==> src/rtl/key_cond_pkg.sv <==
// Shared types and onehot press encodings for the key conditioner front end.
package key_cond_pkg;

  typedef logic [3:0] key_t;
  typedef logic [1:0] mode_t;

  localparam key_t KEY_NONE = 4'b1111;
  localparam key_t KEY0     = 4'b1110;
  localparam key_t KEY1     = 4'b1101;
  localparam key_t KEY2     = 4'b1011;
  localparam key_t KEY3     = 4'b0111;

  // Lowest set bit of an active-high event vector wins the active-low press code.
  function automatic key_t lowest_press(input logic [3:0] ev);
    key_t k;
    k = KEY_NONE;
    if (ev[3]) k = KEY3;
    if (ev[2]) k = KEY2;
    if (ev[1]) k = KEY1;
    if (ev[0]) k = KEY0;
    return k;
  endfunction

endpackage

==> src/rtl/key_debounce.sv <==
// One-bit synchroniser plus debounce counter; level idles high (key released).
module key_debounce
  import key_cond_pkg::*;
#(
  parameter int DEBOUNCE_CYCLES = 4
) (
  input  logic clk2,
  input  logic rst,
  input  logic raw,
  output logic level
);

  localparam int CW = $clog2(DEBOUNCE_CYCLES);
  localparam logic [CW-1:0] CNT_LAST = CW'(DEBOUNCE_CYCLES - 1);

  logic          sync1;
  logic          sync2;
  logic [CW-1:0] cnt;

  // Level follows sync2 only after it has disagreed for DEBOUNCE_CYCLES samples in a row.
  always_ff @(posedge clk2) begin
    if (!rst) begin
      sync1 <= 1'b1;
      sync2 <= 1'b1;
      level <= 1'b1;
      cnt   <= '0;
    end else begin
      sync1 <= raw;
      sync2 <= sync1;
      if (sync2 == level) begin
        cnt <= '0;
      end else if (cnt == CNT_LAST) begin
        level <= sync2;
        cnt   <= '0;
      end else begin
        cnt <= cnt + 1'b1;
      end
    end
  end

endmodule

==> src/rtl/key_conditioner.sv <==
// Turns raw keys/switches into one-cycle onehot press pulses with latched mode/val.
// Optional auto-repeat while a single key is held: define KEY_AUTOREPEAT_EN.
module key_conditioner
  import key_cond_pkg::*;
#(
  parameter int DEBOUNCE_CYCLES = 4
`ifdef KEY_AUTOREPEAT_EN
  , parameter int REPEAT_DELAY  = 32
  , parameter int REPEAT_PERIOD = 8
`endif
) (
  input  logic        clk2,
  input  logic        rst,
  input  logic [3:0]  key_raw,
  input  logic [17:0] sw_raw,
  output logic [3:0]  key,
  output logic [1:0]  mode,
  output logic [15:0] val,
  output logic        dropped
);

  key_t        level;
  key_t        level_d1;
  logic [17:0] sw_sync1;
  logic [17:0] sw_sync2;
  logic [3:0]  falls;
  logic [3:0]  held;
  logic        accept;
  logic        fire;
  key_t        next_key;
  logic        next_drop;
  mode_t       sw_mode;

  assign sw_mode = sw_sync2[17:16];

  for (genvar i = 0; i < 4; i++) begin : g_deb
    key_debounce #(.DEBOUNCE_CYCLES(DEBOUNCE_CYCLES)) u_deb (
      .clk2  (clk2),
      .rst   (rst),
      .raw   (key_raw[i]),
      .level (level[i])
    );
  end

`ifdef KEY_AUTOREPEAT_EN
  localparam int TW = $clog2(REPEAT_DELAY + 1);
  localparam logic [TW-1:0] RPT_LAST   = TW'(REPEAT_DELAY);
  localparam logic [TW-1:0] RPT_RELOAD = TW'(REPEAT_DELAY - REPEAT_PERIOD + 1);

  logic [3:0]    low;
  logic          one_low;
  logic [TW-1:0] rpt_timer;

  assign low     = ~level;
  assign one_low = (low != 4'b0000) && ((low & (low - 4'd1)) == 4'b0000);

  // Timer is 1 on the pulse cycle, so a repeat lands exactly REPEAT_DELAY cycles later.
  always_ff @(posedge clk2) begin
    if (!rst) begin
      rpt_timer <= '0;
    end else if (!one_low) begin
      rpt_timer <= '0;
    end else if (accept) begin
      rpt_timer <= TW'(1);
    end else if (rpt_timer == RPT_LAST) begin
      rpt_timer <= RPT_RELOAD;
    end else begin
      rpt_timer <= rpt_timer + 1'b1;
    end
  end
`endif

  // A new fall is refused while any other key is already held down.
  always_comb begin
    falls     = level_d1 & ~level;
    held      = ~level_d1 & ~level;
    next_key  = KEY_NONE;
    next_drop = 1'b0;
    accept    = 1'b0;
    fire      = 1'b0;
    if (falls != 4'b0000) begin
      if (held != 4'b0000) begin
        next_drop = 1'b1;
      end else begin
        accept    = 1'b1;
        fire      = 1'b1;
        next_key  = lowest_press(falls);
        next_drop = (falls & (falls - 4'd1)) != 4'b0000;
      end
    end
`ifdef KEY_AUTOREPEAT_EN
    else if (one_low && rpt_timer == RPT_LAST) begin
      fire     = 1'b1;
      next_key = level;
    end
`endif
  end

  always_ff @(posedge clk2) begin
    if (!rst) begin
      sw_sync1 <= '0;
      sw_sync2 <= '0;
      level_d1 <= KEY_NONE;
      key      <= KEY_NONE;
      dropped  <= 1'b0;
      mode     <= '0;
      val      <= '0;
    end else begin
      sw_sync1 <= sw_raw;
      sw_sync2 <= sw_sync1;
      level_d1 <= level;
      key      <= next_key;
      dropped  <= next_drop;
      if (fire) begin
        mode <= sw_mode;
        val  <= sw_sync2[15:0];
      end
    end
  end

endmodule
==> config.mk <==
export PLATFORM = asap7
export DESIGN_NAME = key_conditioner
export DESIGN_NICKNAME = d
export VERILOG_FILES = /design/src/rtl/key_cond_pkg.sv /design/src/rtl/key_debounce.sv /design/src/rtl/key_conditioner.sv
export SDC_FILE = /design/constraint.sdc
export NUM_CORES = 1
export LEC_CHECK = 0
export ABC_AREA = 1
export ABC_CLOCK_PERIOD_IN_PS = 450
export BUFFER_PORTS_ARGS = -buffer_cell BUFx2_ASAP7_75t_R
export CAP_MARGIN = 30
export CELL_PAD_IN_SITES_DETAIL_PLACEMENT = 0
export CELL_PAD_IN_SITES_GLOBAL_PLACEMENT = 1
export CORE_MARGIN = 1.5
export CORE_UTILIZATION = 47
export CORNER = WC
export DETAILED_ROUTE_END_ITERATION = 6
export GPL_TIMING_DRIVEN = 0
export HOLD_SLACK_MARGIN = 2.0
export PLACE_DENSITY = 0.81
export REMOVE_ABC_BUFFERS = 1
export SLEW_MARGIN = 20
export SYNTH_ARGS = -nofsm -noshare
export SYNTH_HDL_FRONTEND = slang
export SYNTH_HIERARCHICAL = 1
export SYNTH_MINIMUM_KEEP_SIZE = 0
export SYNTH_SLANG_ARGS = --single-unit
==> constraint.sdc <==
# times in ps, capacitances in fF
create_clock -name clk2 -period 450 [get_ports clk2]
set_input_delay 135 -clock clk2 [delete_from_list [all_inputs] [get_ports clk2]]
set_output_delay 135 -clock clk2 [all_outputs]
set_load 5 [all_outputs]
== Word-level counts from Yosys, hierarchy flattened ==
Cells that the tools add are included.
W data, S select, Z words.

* Register bits after elaboration: 83
* Bits of input ports: 24
* Word-level logic and storage cells: 73

* Add/subtract/negate cells: 5
* Equality and inequality tests: 8
* Mux-type cells: 7
* Bitwise gates (word level): 11
* Reduce and logical (&&, ||, !) cells: 16

{| class="wikitable"
|+ Operators by type and width
! kind !! number
|-
| $reduce_or A3 Y1 || 5
|-
| $and A4 B4 Y4 || 3
|-
| $reduce_bool A4 Y1 || 3
|-
| $reduce_and A2 Y1 || 5
|-
| $add A2 B1 Y2 const B || 4
|-
| $eq A2 B2 Y1 const B || 4
|-
| $not A4 Y4 || 2
|-
| $not A1 Y1 || 6
|-
| $reduce_or A6 Y1 || 1
|-
| $reduce_or A5 Y1 || 1
|-
| $eq A1 B1 Y1 || 4
|-
| $mux W1 || 4
|-
| $mux W4 || 1
|-
| $reduce_or A4 Y1 || 1
|-
| $sub A4 B1 Y4 const B || 1
|-
| $mux W3 || 1
|-
| $mux W2 || 1
|}

== Depth between registers and ports, before layout ==
Gate-level depths: netlist (run 1).

* Depth after elaboration: 6
* Mapped depth: 8
* Depth with buffers taken out: 7

== Cells and area by module ==
The synthesis (run 1) kept the hierarchy.

{| class="wikitable"
|+ Modules (own cells, without submodules)
! module !! instances !! cells an instance !! area an instance (um2) !! sequential area each (um2)
|-
| key_conditioner || 1 || 247 || 36.625 || 18.371
|-
| key_debounce || 4 || 20 || 2.945 || 1.458
|}

== Least setup slack after synthesis (run 1) ==
Ideal clock, no wire load.

* Path type: reg-to-reg
* From: register g_deb[3].u_deb.level
* To: register mode[0]
* Arrival time: 323.6 ps
* Required time: 420.1 ps
* Slack: 96.6 ps
* Cell stages (with the launch flop): 9
* Path buffers: 1
* Period minus slack after synthesis: 353.4 ps
* Path through: DFFHQNx1 -> INVx3 -> INVx2 -> NAND2x1 -> NAND2x1 -> NOR2x2 -> BUFx12f -> NAND3x1 -> AOI21x1

* Longest elaborated chain between the ends: 5
* Elaborated cells on any way between the ends: 7
* Classes of those cells: 2 x mux; 3 x bitwise; 2 x reduce/logical

{| class="wikitable"
|+ Ends and longest elaborated chain
! what !! RTL line !! text
|-
| from (decl) || key_debounce.sv:10 || <nowiki>output logic level</nowiki>
|-
| from (signal assigned) || key_debounce.sv:33 || <nowiki>level <= sync2;</nowiki>
|-
| $not A4 Y4 (*) || key_conditioner.sv:75, key_conditioner.sv:76 ||
|-
| $and A4 B4 Y4 || key_conditioner.sv:76 || <nowiki>held = ~level_d1 & ~level;</nowiki>
|-
| $reduce_bool A4 Y1 || key_conditioner.sv:82 || <nowiki>if (held != 4'b0000) begin</nowiki>
|-
| $mux W1 || -- ||
|-
| $mux W1 (*) || -- ||
|-
| to (signal assigned) || key_conditioner.sv:115 || <nowiki>mode <= sw_mode;</nowiki>
|-
| to (decl) || key_conditioner.sv:17 || <nowiki>output logic [1:0] mode,</nowiki>
|}

Mark *: on every way between the ends. The rest lies on a longest branch, timed or not.
A chain may end at the register's enable or synchronous reset.

== Final worst setup path (run 1) ==
* From: register g_deb[0].u_deb.level
* To: register key[0]

* Longest elaborated chain between the ends: 5
* Elaborated cells on any way between the ends: 8
* Classes of those cells: 1 x mux; 4 x bitwise; 3 x reduce/logical

{| class="wikitable"
|+ Ends and longest elaborated chain
! what !! RTL line !! text
|-
| from (decl) || key_debounce.sv:10 ||
|-
| from (signal assigned) || key_debounce.sv:33 ||
|-
| $not A4 Y4 (*) || key_conditioner.sv:75, key_conditioner.sv:76 ||
|-
| $and A4 B4 Y4 || key_conditioner.sv:75 || <nowiki>falls = level_d1 & ~level;</nowiki>
|-
| $reduce_bool A4 Y1 || key_conditioner.sv:81 || <nowiki>if (falls != 4'b0000) begin</nowiki>
|-
| $not A1 Y1 (no source line) || -- ||
|-
| $reduce_or A3 Y1 (no source line) || -- ||
|-
| to (signal assigned) || key_conditioner.sv:112 || <nowiki>key <= next_key;</nowiki>
|-
| to (decl) || key_conditioner.sv:16 || <nowiki>output logic [3:0] key,</nowiki>
|}

Marked as above.

==> results of run 1 <==
[path summary, 6_finish.rpt]
| check | end | from | cells past startpoint |
|---|---|---|---|
| setup / recovery | key[0] | g_deb[0].u_deb/level | 7 |
| hold / removal | sw_sync1[3] | sw_raw[3] | 2 |
| setup reg to reg | key[0] | g_deb[0].u_deb/level | 7 |
| hold reg to reg | sw_sync2[5] | sw_sync1[5] | 1 |
[where the power goes]
group          internal, mW  total, mW  switching (mW)  leakage, nW
logic               0.00754     0.0156         0.00766          371
registers             0.174      0.176         0.00205          235
clock network        0.0529      0.114          0.0615         33.5
[worst register-to-register path: stages, from the launching register on]
cell	delay (ps)
DFFHQNx1	111
INVx3	36
NOR2x2	33
NOR2x2	35
NAND2x2	71
NAND2x2	50
NOR2x2	40
NAND2x2	25
[cells by family after synthesis]
group           synth area share (%)
simple gates                    26.0
flops                           50.0
buf+inv                         9.64
compound gates                  12.9
xor+xnor                        1.45
[cell usage after synthesis, drive strengths merged]
cell / instances / area, µm²
OR2: 4 / 0.350
INV: 62 / 2.92
NAND3: 18 / 2.89
AOI22: 2 / 0.292
BUF: 12 / 1.75
AO22: 1 / 0.131
AND3: 2 / 0.175
NOR3: 8 / 1.28
AND2: 24 / 2.16
NAND2: 27 / 2.77
XNOR2: 4 / 0.700
AOI21: 23 / 2.68
OA21: 1 / 0.102
OAI21: 26 / 3.03
NOR2: 30 / 2.97
DFFHQN: 83 / 24.2
[stage by stage]
stage	setup WS [ps]	setup TNS, ps	instances	power, mW
4_1_cts	18.7	0	453	0.309
2_1_floorplan	64.2	0	315	0.193
6_report	27.8	0	455	0.306
3_5_place_dp	-23.9	-359	437	0.199
3_3_place_gp	-87.6	-2930	435	0.198
5_1_grt	6.73	0	455	0.316
[layer usage]
layer | vias to the layer above | part of all wire, % | GRT usage, %
M7 | - | 0 | 0
M6 | 0 | 0 | 0
M5 | 0 | 6.5 | 3.29
M4 | 36 | 6.3 | 1.85
M3 | 67 | 46 | 8.29
M2 | 1233 | 41 | 9.78
M1 | 1087 | - | -
[sequential cells by signal, summed over array words and instances (netlist names), 4 cells and up]
signal and flops:
val 16, g_deb.u_deb/sync1 4, key 4, g_deb.u_deb/cnt 8, sw_sync2 18, level_d1 4, g_deb.u_deb/level 4, sw_sync1 18
g_deb.u_deb/sync2 4
[final cells by class]
cell class,count,area (µm²),share of cell area [%]
flip-flops and latches,83,24.2,43.8
multi-input cells,170,19.5,35.3
repair buffers,50,4.17,7.54
inverters,62,2.93,5.30
well taps,74,2.16,3.90
clock buffers,12,1.50,2.71
clock inverters,4,0.816,1.48
==> results.sh, run 1 <==
export IMPL_cp_top_family="simple AND/OR/NAND/NOR gates"
export IMPL_peakVddDrop_mv=2.67
export IMPL_cts_root_buf="BUFx2"
export IMPL_cts_resized=0
export IMPL_ctsHtreeMaxLevel=3
export IMPL_coreArea_um2=101
export IMPL_postCtsHoldBufs=0
export IMPL_area_delta_synth_final_pct=14.3
export IMPL_timing_final_crit_period_ps=422
export IMPL_fin_worst_skew_ps=9.68
export IMPL_drive_above_1_share_pct=30.7
export IMPL_grt_pass1_vias=2316
export IMPL_final_max_slew_viol_count=0
export IMPL_viasPerCell=5.33
export IMPL_place_area_um2=52.6
export IMPL_detail_route_antenna_nets=0
export IMPL_worst_pin_slew_ps=203
export IMPL_hpwl_um=437
export IMPL_overflow=0
export IMPL_drt_first_iter_violations=64
export IMPL_clock_path_buffers=2
export IMPL_die_w_um=13.1
export IMPL_worstPathRequired_ps=529
export IMPL_arrival_ps=501
export IMPL_io_pins=47
export IMPL_crit_type="flip-flop to flip-flop"
export IMPL_outcome="completed"
export IMPL_fillers=536
export IMPL_cts_clk_slew_worst_paths_ps=69
export IMPL_start_util_pct=48.0
export IMPL_rsz0062_at_grt="no"
export IMPL_yosys_cell_types_count=24
export IMPL_crit_path_max_fanout=20
export IMPL_finalCritPeriodShare_pct=93.8
export IMPL_powerDensity_nw_per_um2=5540
export IMPL_max_freq_mhz=2370
export IMPL_rows=37
export IMPL_synth_seq_cells=83
export IMPL_stdcell_area_um2=55.3
export IMPL_critical_path_buf_inv_count=1
export IMPL_layout_common_cells="DFFHQNx1, BUFx2, INVx1, OAI21x1, NOR2x1"
export IMPL_die_h_um=13.1
export IMPL_critPathLaunchType="flip-flop"
export IMPL_nNetsFinal=400
export IMPL_slew_headroom_pct=36.4
export IMPL_setup_violations=0
export IMPL_route_m3_wl_um=275
export IMPL_worst_setup_path_end_kind="flip-flop"
export IMPL_ys_seq_area_share_pct=50.0
export IMPL_wl_per_cell_um=1.32
export IMPL_cts_buffers=9
export IMPL_wl_m4_um=38
export IMPL_hold_worst_slack_ps=48.4
export IMPL_cpPeakStageDelay_ps=111
export IMPL_grt_usage_pct=4.68
export IMPL_routed_wl_um=600
export IMPL_synth_avg_cell_area_um2=0.148
export IMPL_route_layer_m2_wl_um=246
export IMPL_final_util_pct=54.8
export IMPL_final_common_cell="DFFHQNx1"
export IMPL_gp_congestion=0.493
export IMPL_cp_slowest_cell="DFFHQNx1"
export IMPL_syn_instance_count=327
export IMPL_num_vias=2423
export IMPL_die_area_um2=173
export IMPL_maxCapViolCount=0
export IMPL_total_leakage_power_nw=640
export IMPL_hp_class="primary input to flip-flop"
export IMPL_synth_warnings=36
export IMPL_syn_cell_area_um2=48.4
export IMPL_antenna_cells=0
export IMPL_tritoncts="done"
export IMPL_crit_chain="INVx3 > NOR2x2 > NOR2x2 > NAND2x2 > NAND2x2 > NOR2x2 > NAND2x2"
export IMPL_drt_pre_antenna_iters=3
export IMPL_grt_pass1_wl_um=1050
export IMPL_portBuffers=46
export IMPL_clk_latency_ps=102
export IMPL_post_cts_setup_buffers=0
export IMPL_grt_max_degree=38
export IMPL_ff2ff_setup_slack_ps=28
export IMPL_drc=0
export IMPL_clock_sinks=83
export IMPL_final_hold_viol_count=0
(Power assumes the default switching activity.)
==> inputs of run 2 (changes only) <==
- ABC_CLOCK_PERIOD_IN_PS: 450 -> 370
- CORE_UTILIZATION: 47 -> 42
- PLACE_DENSITY: 0.81 -> 0.77
- clock period: 450 -> 370 ps (I/O delays scaled with it)
==> results.sh, run 2 (synthesis results as in run 1) <==
export IMPL_arrival_ps=245
export IMPL_power_mw=0.374
export IMPL_area_delta_synth_final_pct=16.3
export IMPL_peakVddDrop_mv=2.72
export IMPL_final_max_slew_viol_count=0
export IMPL_setup_tns_ps=0
export IMPL_pre_cts_ws_ps=-58.1
export IMPL_rows=39
export IMPL_overflow=0
export IMPL_crit_path_max_fanout=2
export IMPL_worstPathRequired_ps=259
export IMPL_slew_headroom_pct=61.7
export IMPL_maxCapViolCount=0
export IMPL_drc=0
export IMPL_setup_violations=0
export IMPL_coreArea_um2=113
export IMPL_rsz0062_at_grt="no"
export IMPL_fin_ws_ps=13.8
export IMPL_clk_latency_ps=91
export IMPL_cts_buffers=9
export IMPL_die_w_um=13.7
export IMPL_drt_pre_antenna_iters=2
export IMPL_wl_per_cell_um=1.41
export IMPL_critPathLaunchType="flip-flop"
export IMPL_routed_wl_um=661
export IMPL_hpwl_um=470
export IMPL_start_util_pct=43.0
export IMPL_tritoncts="done"
export IMPL_grt_pass1_wl_um=1120
export IMPL_fin_worst_skew_ps=6.02
export IMPL_final_util_pct=50.0
export IMPL_clock_sinks=83
export IMPL_final_hold_viol_count=0
export IMPL_grt_pass1_vias=2465
export IMPL_gp_congestion=0.485
export IMPL_drt_first_iter_violations=62
export IMPL_io_pins=47
export IMPL_worst_setup_path_end_kind="primary output"
export IMPL_finalCritPeriodShare_pct=96.3
export IMPL_stdcell_count=468
export IMPL_num_vias=2499
export IMPL_layout_common_cells="DFFHQNx1, INVx1, BUFx2, OAI21x1, NOR2x1"
export IMPL_timing_final_crit_period_ps=356
export IMPL_final_common_cell="DFFHQNx1"
export IMPL_cts_root_buf="BUFx4"
export IMPL_die_area_um2=189
export IMPL_antenna_cells=0
export IMPL_die_h_um=13.7
export IMPL_clock_path_buffers=2
export IMPL_ctsHtreeMaxLevel=3
export IMPL_worst_pin_slew_ps=123
export IMPL_grt_usage_pct=4.59
export IMPL_detail_route_antenna_nets=0
export IMPL_outcome="completed"
export IMPL_hp_class="primary input to flip-flop"
export IMPL_portBuffers=46
export IMPL_place_inst=442
export IMPL_powerDensity_nw_per_um2=6650
export IMPL_total_leakage_power_nw=696
export IMPL_max_freq_mhz=2810
export IMPL_grt_max_degree=20
export IMPL_cts_clk_slew_worst_paths_ps=40
export IMPL_drive_above_1_share_pct=32.3
export IMPL_viasPerCell=5.34
export IMPL_nNetsFinal=410
export IMPL_crit_type="flip-flop to primary output"
export IMPL_reg_largest_list="sw_sync1: 18 flops, sw_sync2: 18 flops, val: 16 flops"
run 2: cell types whose count changed in the layout (fill, tap and decap cells not counted), sizes merged:
| cell | delta |
|---|---|
| BUF | +10 |
| CKINVDC | -2 |
| NAND2 | +1 |
run 2: worst max-delay path, cell delays in order (launching register included):
cell and delay, ps:
DFFHQNx1 80, INVx1 28, BUFx3 42
run 2: report_power, final:
| group | internal (mW) | switching, mW | total (mW) |
|---|---|---|---|
| combinational | 0.00876 | 0.00934 | 0.0185 |
| clock | 0.0724 | 0.0685 | 0.141 |
| sequential | 0.212 | 0.00249 | 0.215 |
| total | 0.293 | 0.0803 | 0.374 |
run 2: worst paths after layout:
kind,startpoint,end,slack (ps),depth (start not counted)
worst max register to register,g_deb[2].u_deb/level,val[3],16,6
worst min-delay path,sw_raw[13],sw_sync1[13],41,2
worst max-delay path,val[4],val[4],14,2
worst min register to register,g_deb[3].u_deb/sync1,g_deb[3].u_deb/sync2,63,1
run 2: layer usage:
layer	track usage, %	vias to the layer above	wire, µm
M5	3.07	0	46
M3	8.59	90	308
M4	1.38	49	29
M6	0	0	0
M7	0	-	0
M2	9.61	1254	277
M1	-	1106	-
run 2: through the flow:
stage                     hold WS [ps]  instance area [µm²]
after floorplan                   66.8                 46.7
after global placement            68.1                 52.3
after detailed placement          68.2                 52.9
after CTS                         39.5                 56.1
after global routing              33.2                 56.3
final                             40.8                 56.3
run 2: cell type report:
cell class	count	area, µm²
Timing Repair Buffer	59	5.26
Tap cell	78	2.27
Inverter	62	2.93
Clock buffer	13	1.75
Sequential cell	83	24.2
Fill cell	573	56.3
Clock inverter	2	0.175
Multi-Input combinational cell	171	19.7
run 2: timing repair:
item | 4_1_cts | 5_1_grt
resized for setup | 1 | 13
endpoints found under the setup margin | 23 | 13
setup buffers | 10 | 0
pin swaps | 3 | 0
cloned | 1 | 0
hold buffers | 0 | 0
==> inputs of run 3 (changes only) <==
- PLACE_DENSITY: 0.77 -> 0.85
==> results.sh, run 3 (synthesis results as in run 1) <==
export IMPL_outcome="completed"
export IMPL_fillers=562
export IMPL_drt_first_iter_violations=59
export IMPL_gp_congestion=0.482
export IMPL_stdcell_area_um2=56.4
export IMPL_area_delta_synth_final_pct=16.6
export IMPL_drt_pre_antenna_iters=2
export IMPL_cts_root_buf="BUFx4"
export IMPL_crit_type="flip-flop to primary output"
export IMPL_clk_latency_ps=93
export IMPL_coreArea_um2=113
export IMPL_viasPerCell=5.31
export IMPL_nNetsFinal=408
export IMPL_hp_class="primary input to flip-flop"
export IMPL_rows=39
export IMPL_rsz0062_at_grt="no"
export IMPL_drive_above_1_share_pct=32.1
export IMPL_grt_usage_pct=4.62
export IMPL_grt_max_degree=19
export IMPL_die_w_um=13.7
export IMPL_grt_pass1_wl_um=1120
export IMPL_slew_headroom_pct=65.1
export IMPL_die_area_um2=189
export IMPL_multi_input_area_um2=19.7
export IMPL_routed_wl_um=660
export IMPL_worstPathRequired_ps=259
export IMPL_grt_pass1_vias=2498
export IMPL_final_hold_viol_count=0
export IMPL_layout_common_cells="DFFHQNx1, INVx1, BUFx2, OAI21x1, NOR2x1"
export IMPL_place_inst=443
export IMPL_final_max_slew_viol_count=0
export IMPL_reg_largest_list="sw_sync1: 18 flops, sw_sync2: 18 flops, val: 16 flops"
export IMPL_die_h_um=13.7
export IMPL_clock_sinks=83
export IMPL_num_vias=2478
export IMPL_wl_per_cell_um=1.41
export IMPL_finalCritPeriodShare_pct=96.4
export IMPL_portBuffers=46
export IMPL_timing_final_crit_period_ps=357
export IMPL_hold_worst_slack_ps=41.9
export IMPL_powerDensity_nw_per_um2=6770
export IMPL_fin_ws_ps=13.3
export IMPL_final_common_cell="DFFHQNx1"
export IMPL_drc=0
export IMPL_detail_route_antenna_nets=0
export IMPL_hpwl_um=475
export IMPL_fin_worst_skew_ps=6.37
export IMPL_place_area_um2=53.1
export IMPL_pre_cts_ws_ps=-47.6
export IMPL_crit_path_max_fanout=2
export IMPL_tritoncts="done"
export IMPL_critPathLaunchType="flip-flop"
export IMPL_maxCapViolCount=0
export IMPL_power_mw=0.382
export IMPL_overflow=0
export IMPL_worst_setup_path_end_kind="primary output"
export IMPL_final_util_pct=50.1
export IMPL_worst_pin_slew_ps=112
export IMPL_total_leakage_power_nw=694
export IMPL_setup_tns_ps=0
export IMPL_antenna_cells=0
export IMPL_stdcell_count=467
export IMPL_io_pins=47
export IMPL_cts_clk_slew_worst_paths_ps=39
export IMPL_ctsHtreeMaxLevel=3
export IMPL_seq_area_um2=24.2
export IMPL_arrival_ps=246
export IMPL_start_util_pct=43.0
export IMPL_max_freq_mhz=2800
export IMPL_cts_buffers=9
export IMPL_setup_violations=0
export IMPL_peakVddDrop_mv=3.65
export IMPL_clock_path_buffers=2
-- run 3: final cells by class --
cell class / count / area share [%]
multi-input combinational: 171 / 34.9
tap: 78 / 4.03
sequential: 83 / 42.9
clock buffer: 12 / 3.13
timing repair buffer: 57 / 9.27
inverter: 62 / 5.19
clock inverter: 4 / 0.568
-- run 3: path summary, 6_finish.rpt --
check	from	endpoint	slack, ps	cells after the start
min reg2reg	sw_sync1[17]	sw_sync2[17]	65	1
max reg2reg	g_deb[0].u_deb/level	val[7]	17	7
min	sw_raw[6]	sw_sync1[6]	42	2
max	mode[1]	mode[1]	13	2
-- run 3: routing by layer --
metal | routed length, µm | track usage (%) | share of wire [%] | up-vias
M1 | - | - | - | 1102
M2 | 259 | 9.15 | 39 | 1266
M3 | 320 | 8.87 | 48 | 74
M4 | 40 | 1.83 | 6.1 | 36
M5 | 40 | 2.90 | 6.1 | 0
M6 | 0 | 0 | 0 | 0
M7 | 0 | 0 | 0 | -
-- run 3: what timing repair did --
action	4_1_cts	5_1_grt
gates cloned	1	0
gates resized for setup	1	9
hold buffers	0	0
setup buffers	7	0
pin swaps	3	0
endpoints found under the hold margin	0	0
setup endpoints to repair	23	18
-- run 3: worst max-delay path, stage by stage, from the launching register on --
cell and delay [ps]:
DFFHQNx1 79, INVx1 26, BUFx2 47
-- run 3: power by group --
group          internal [mW]  switching (mW)
clock network         0.0772          0.0711
registers              0.212         0.00254
logic                0.00918         0.00931
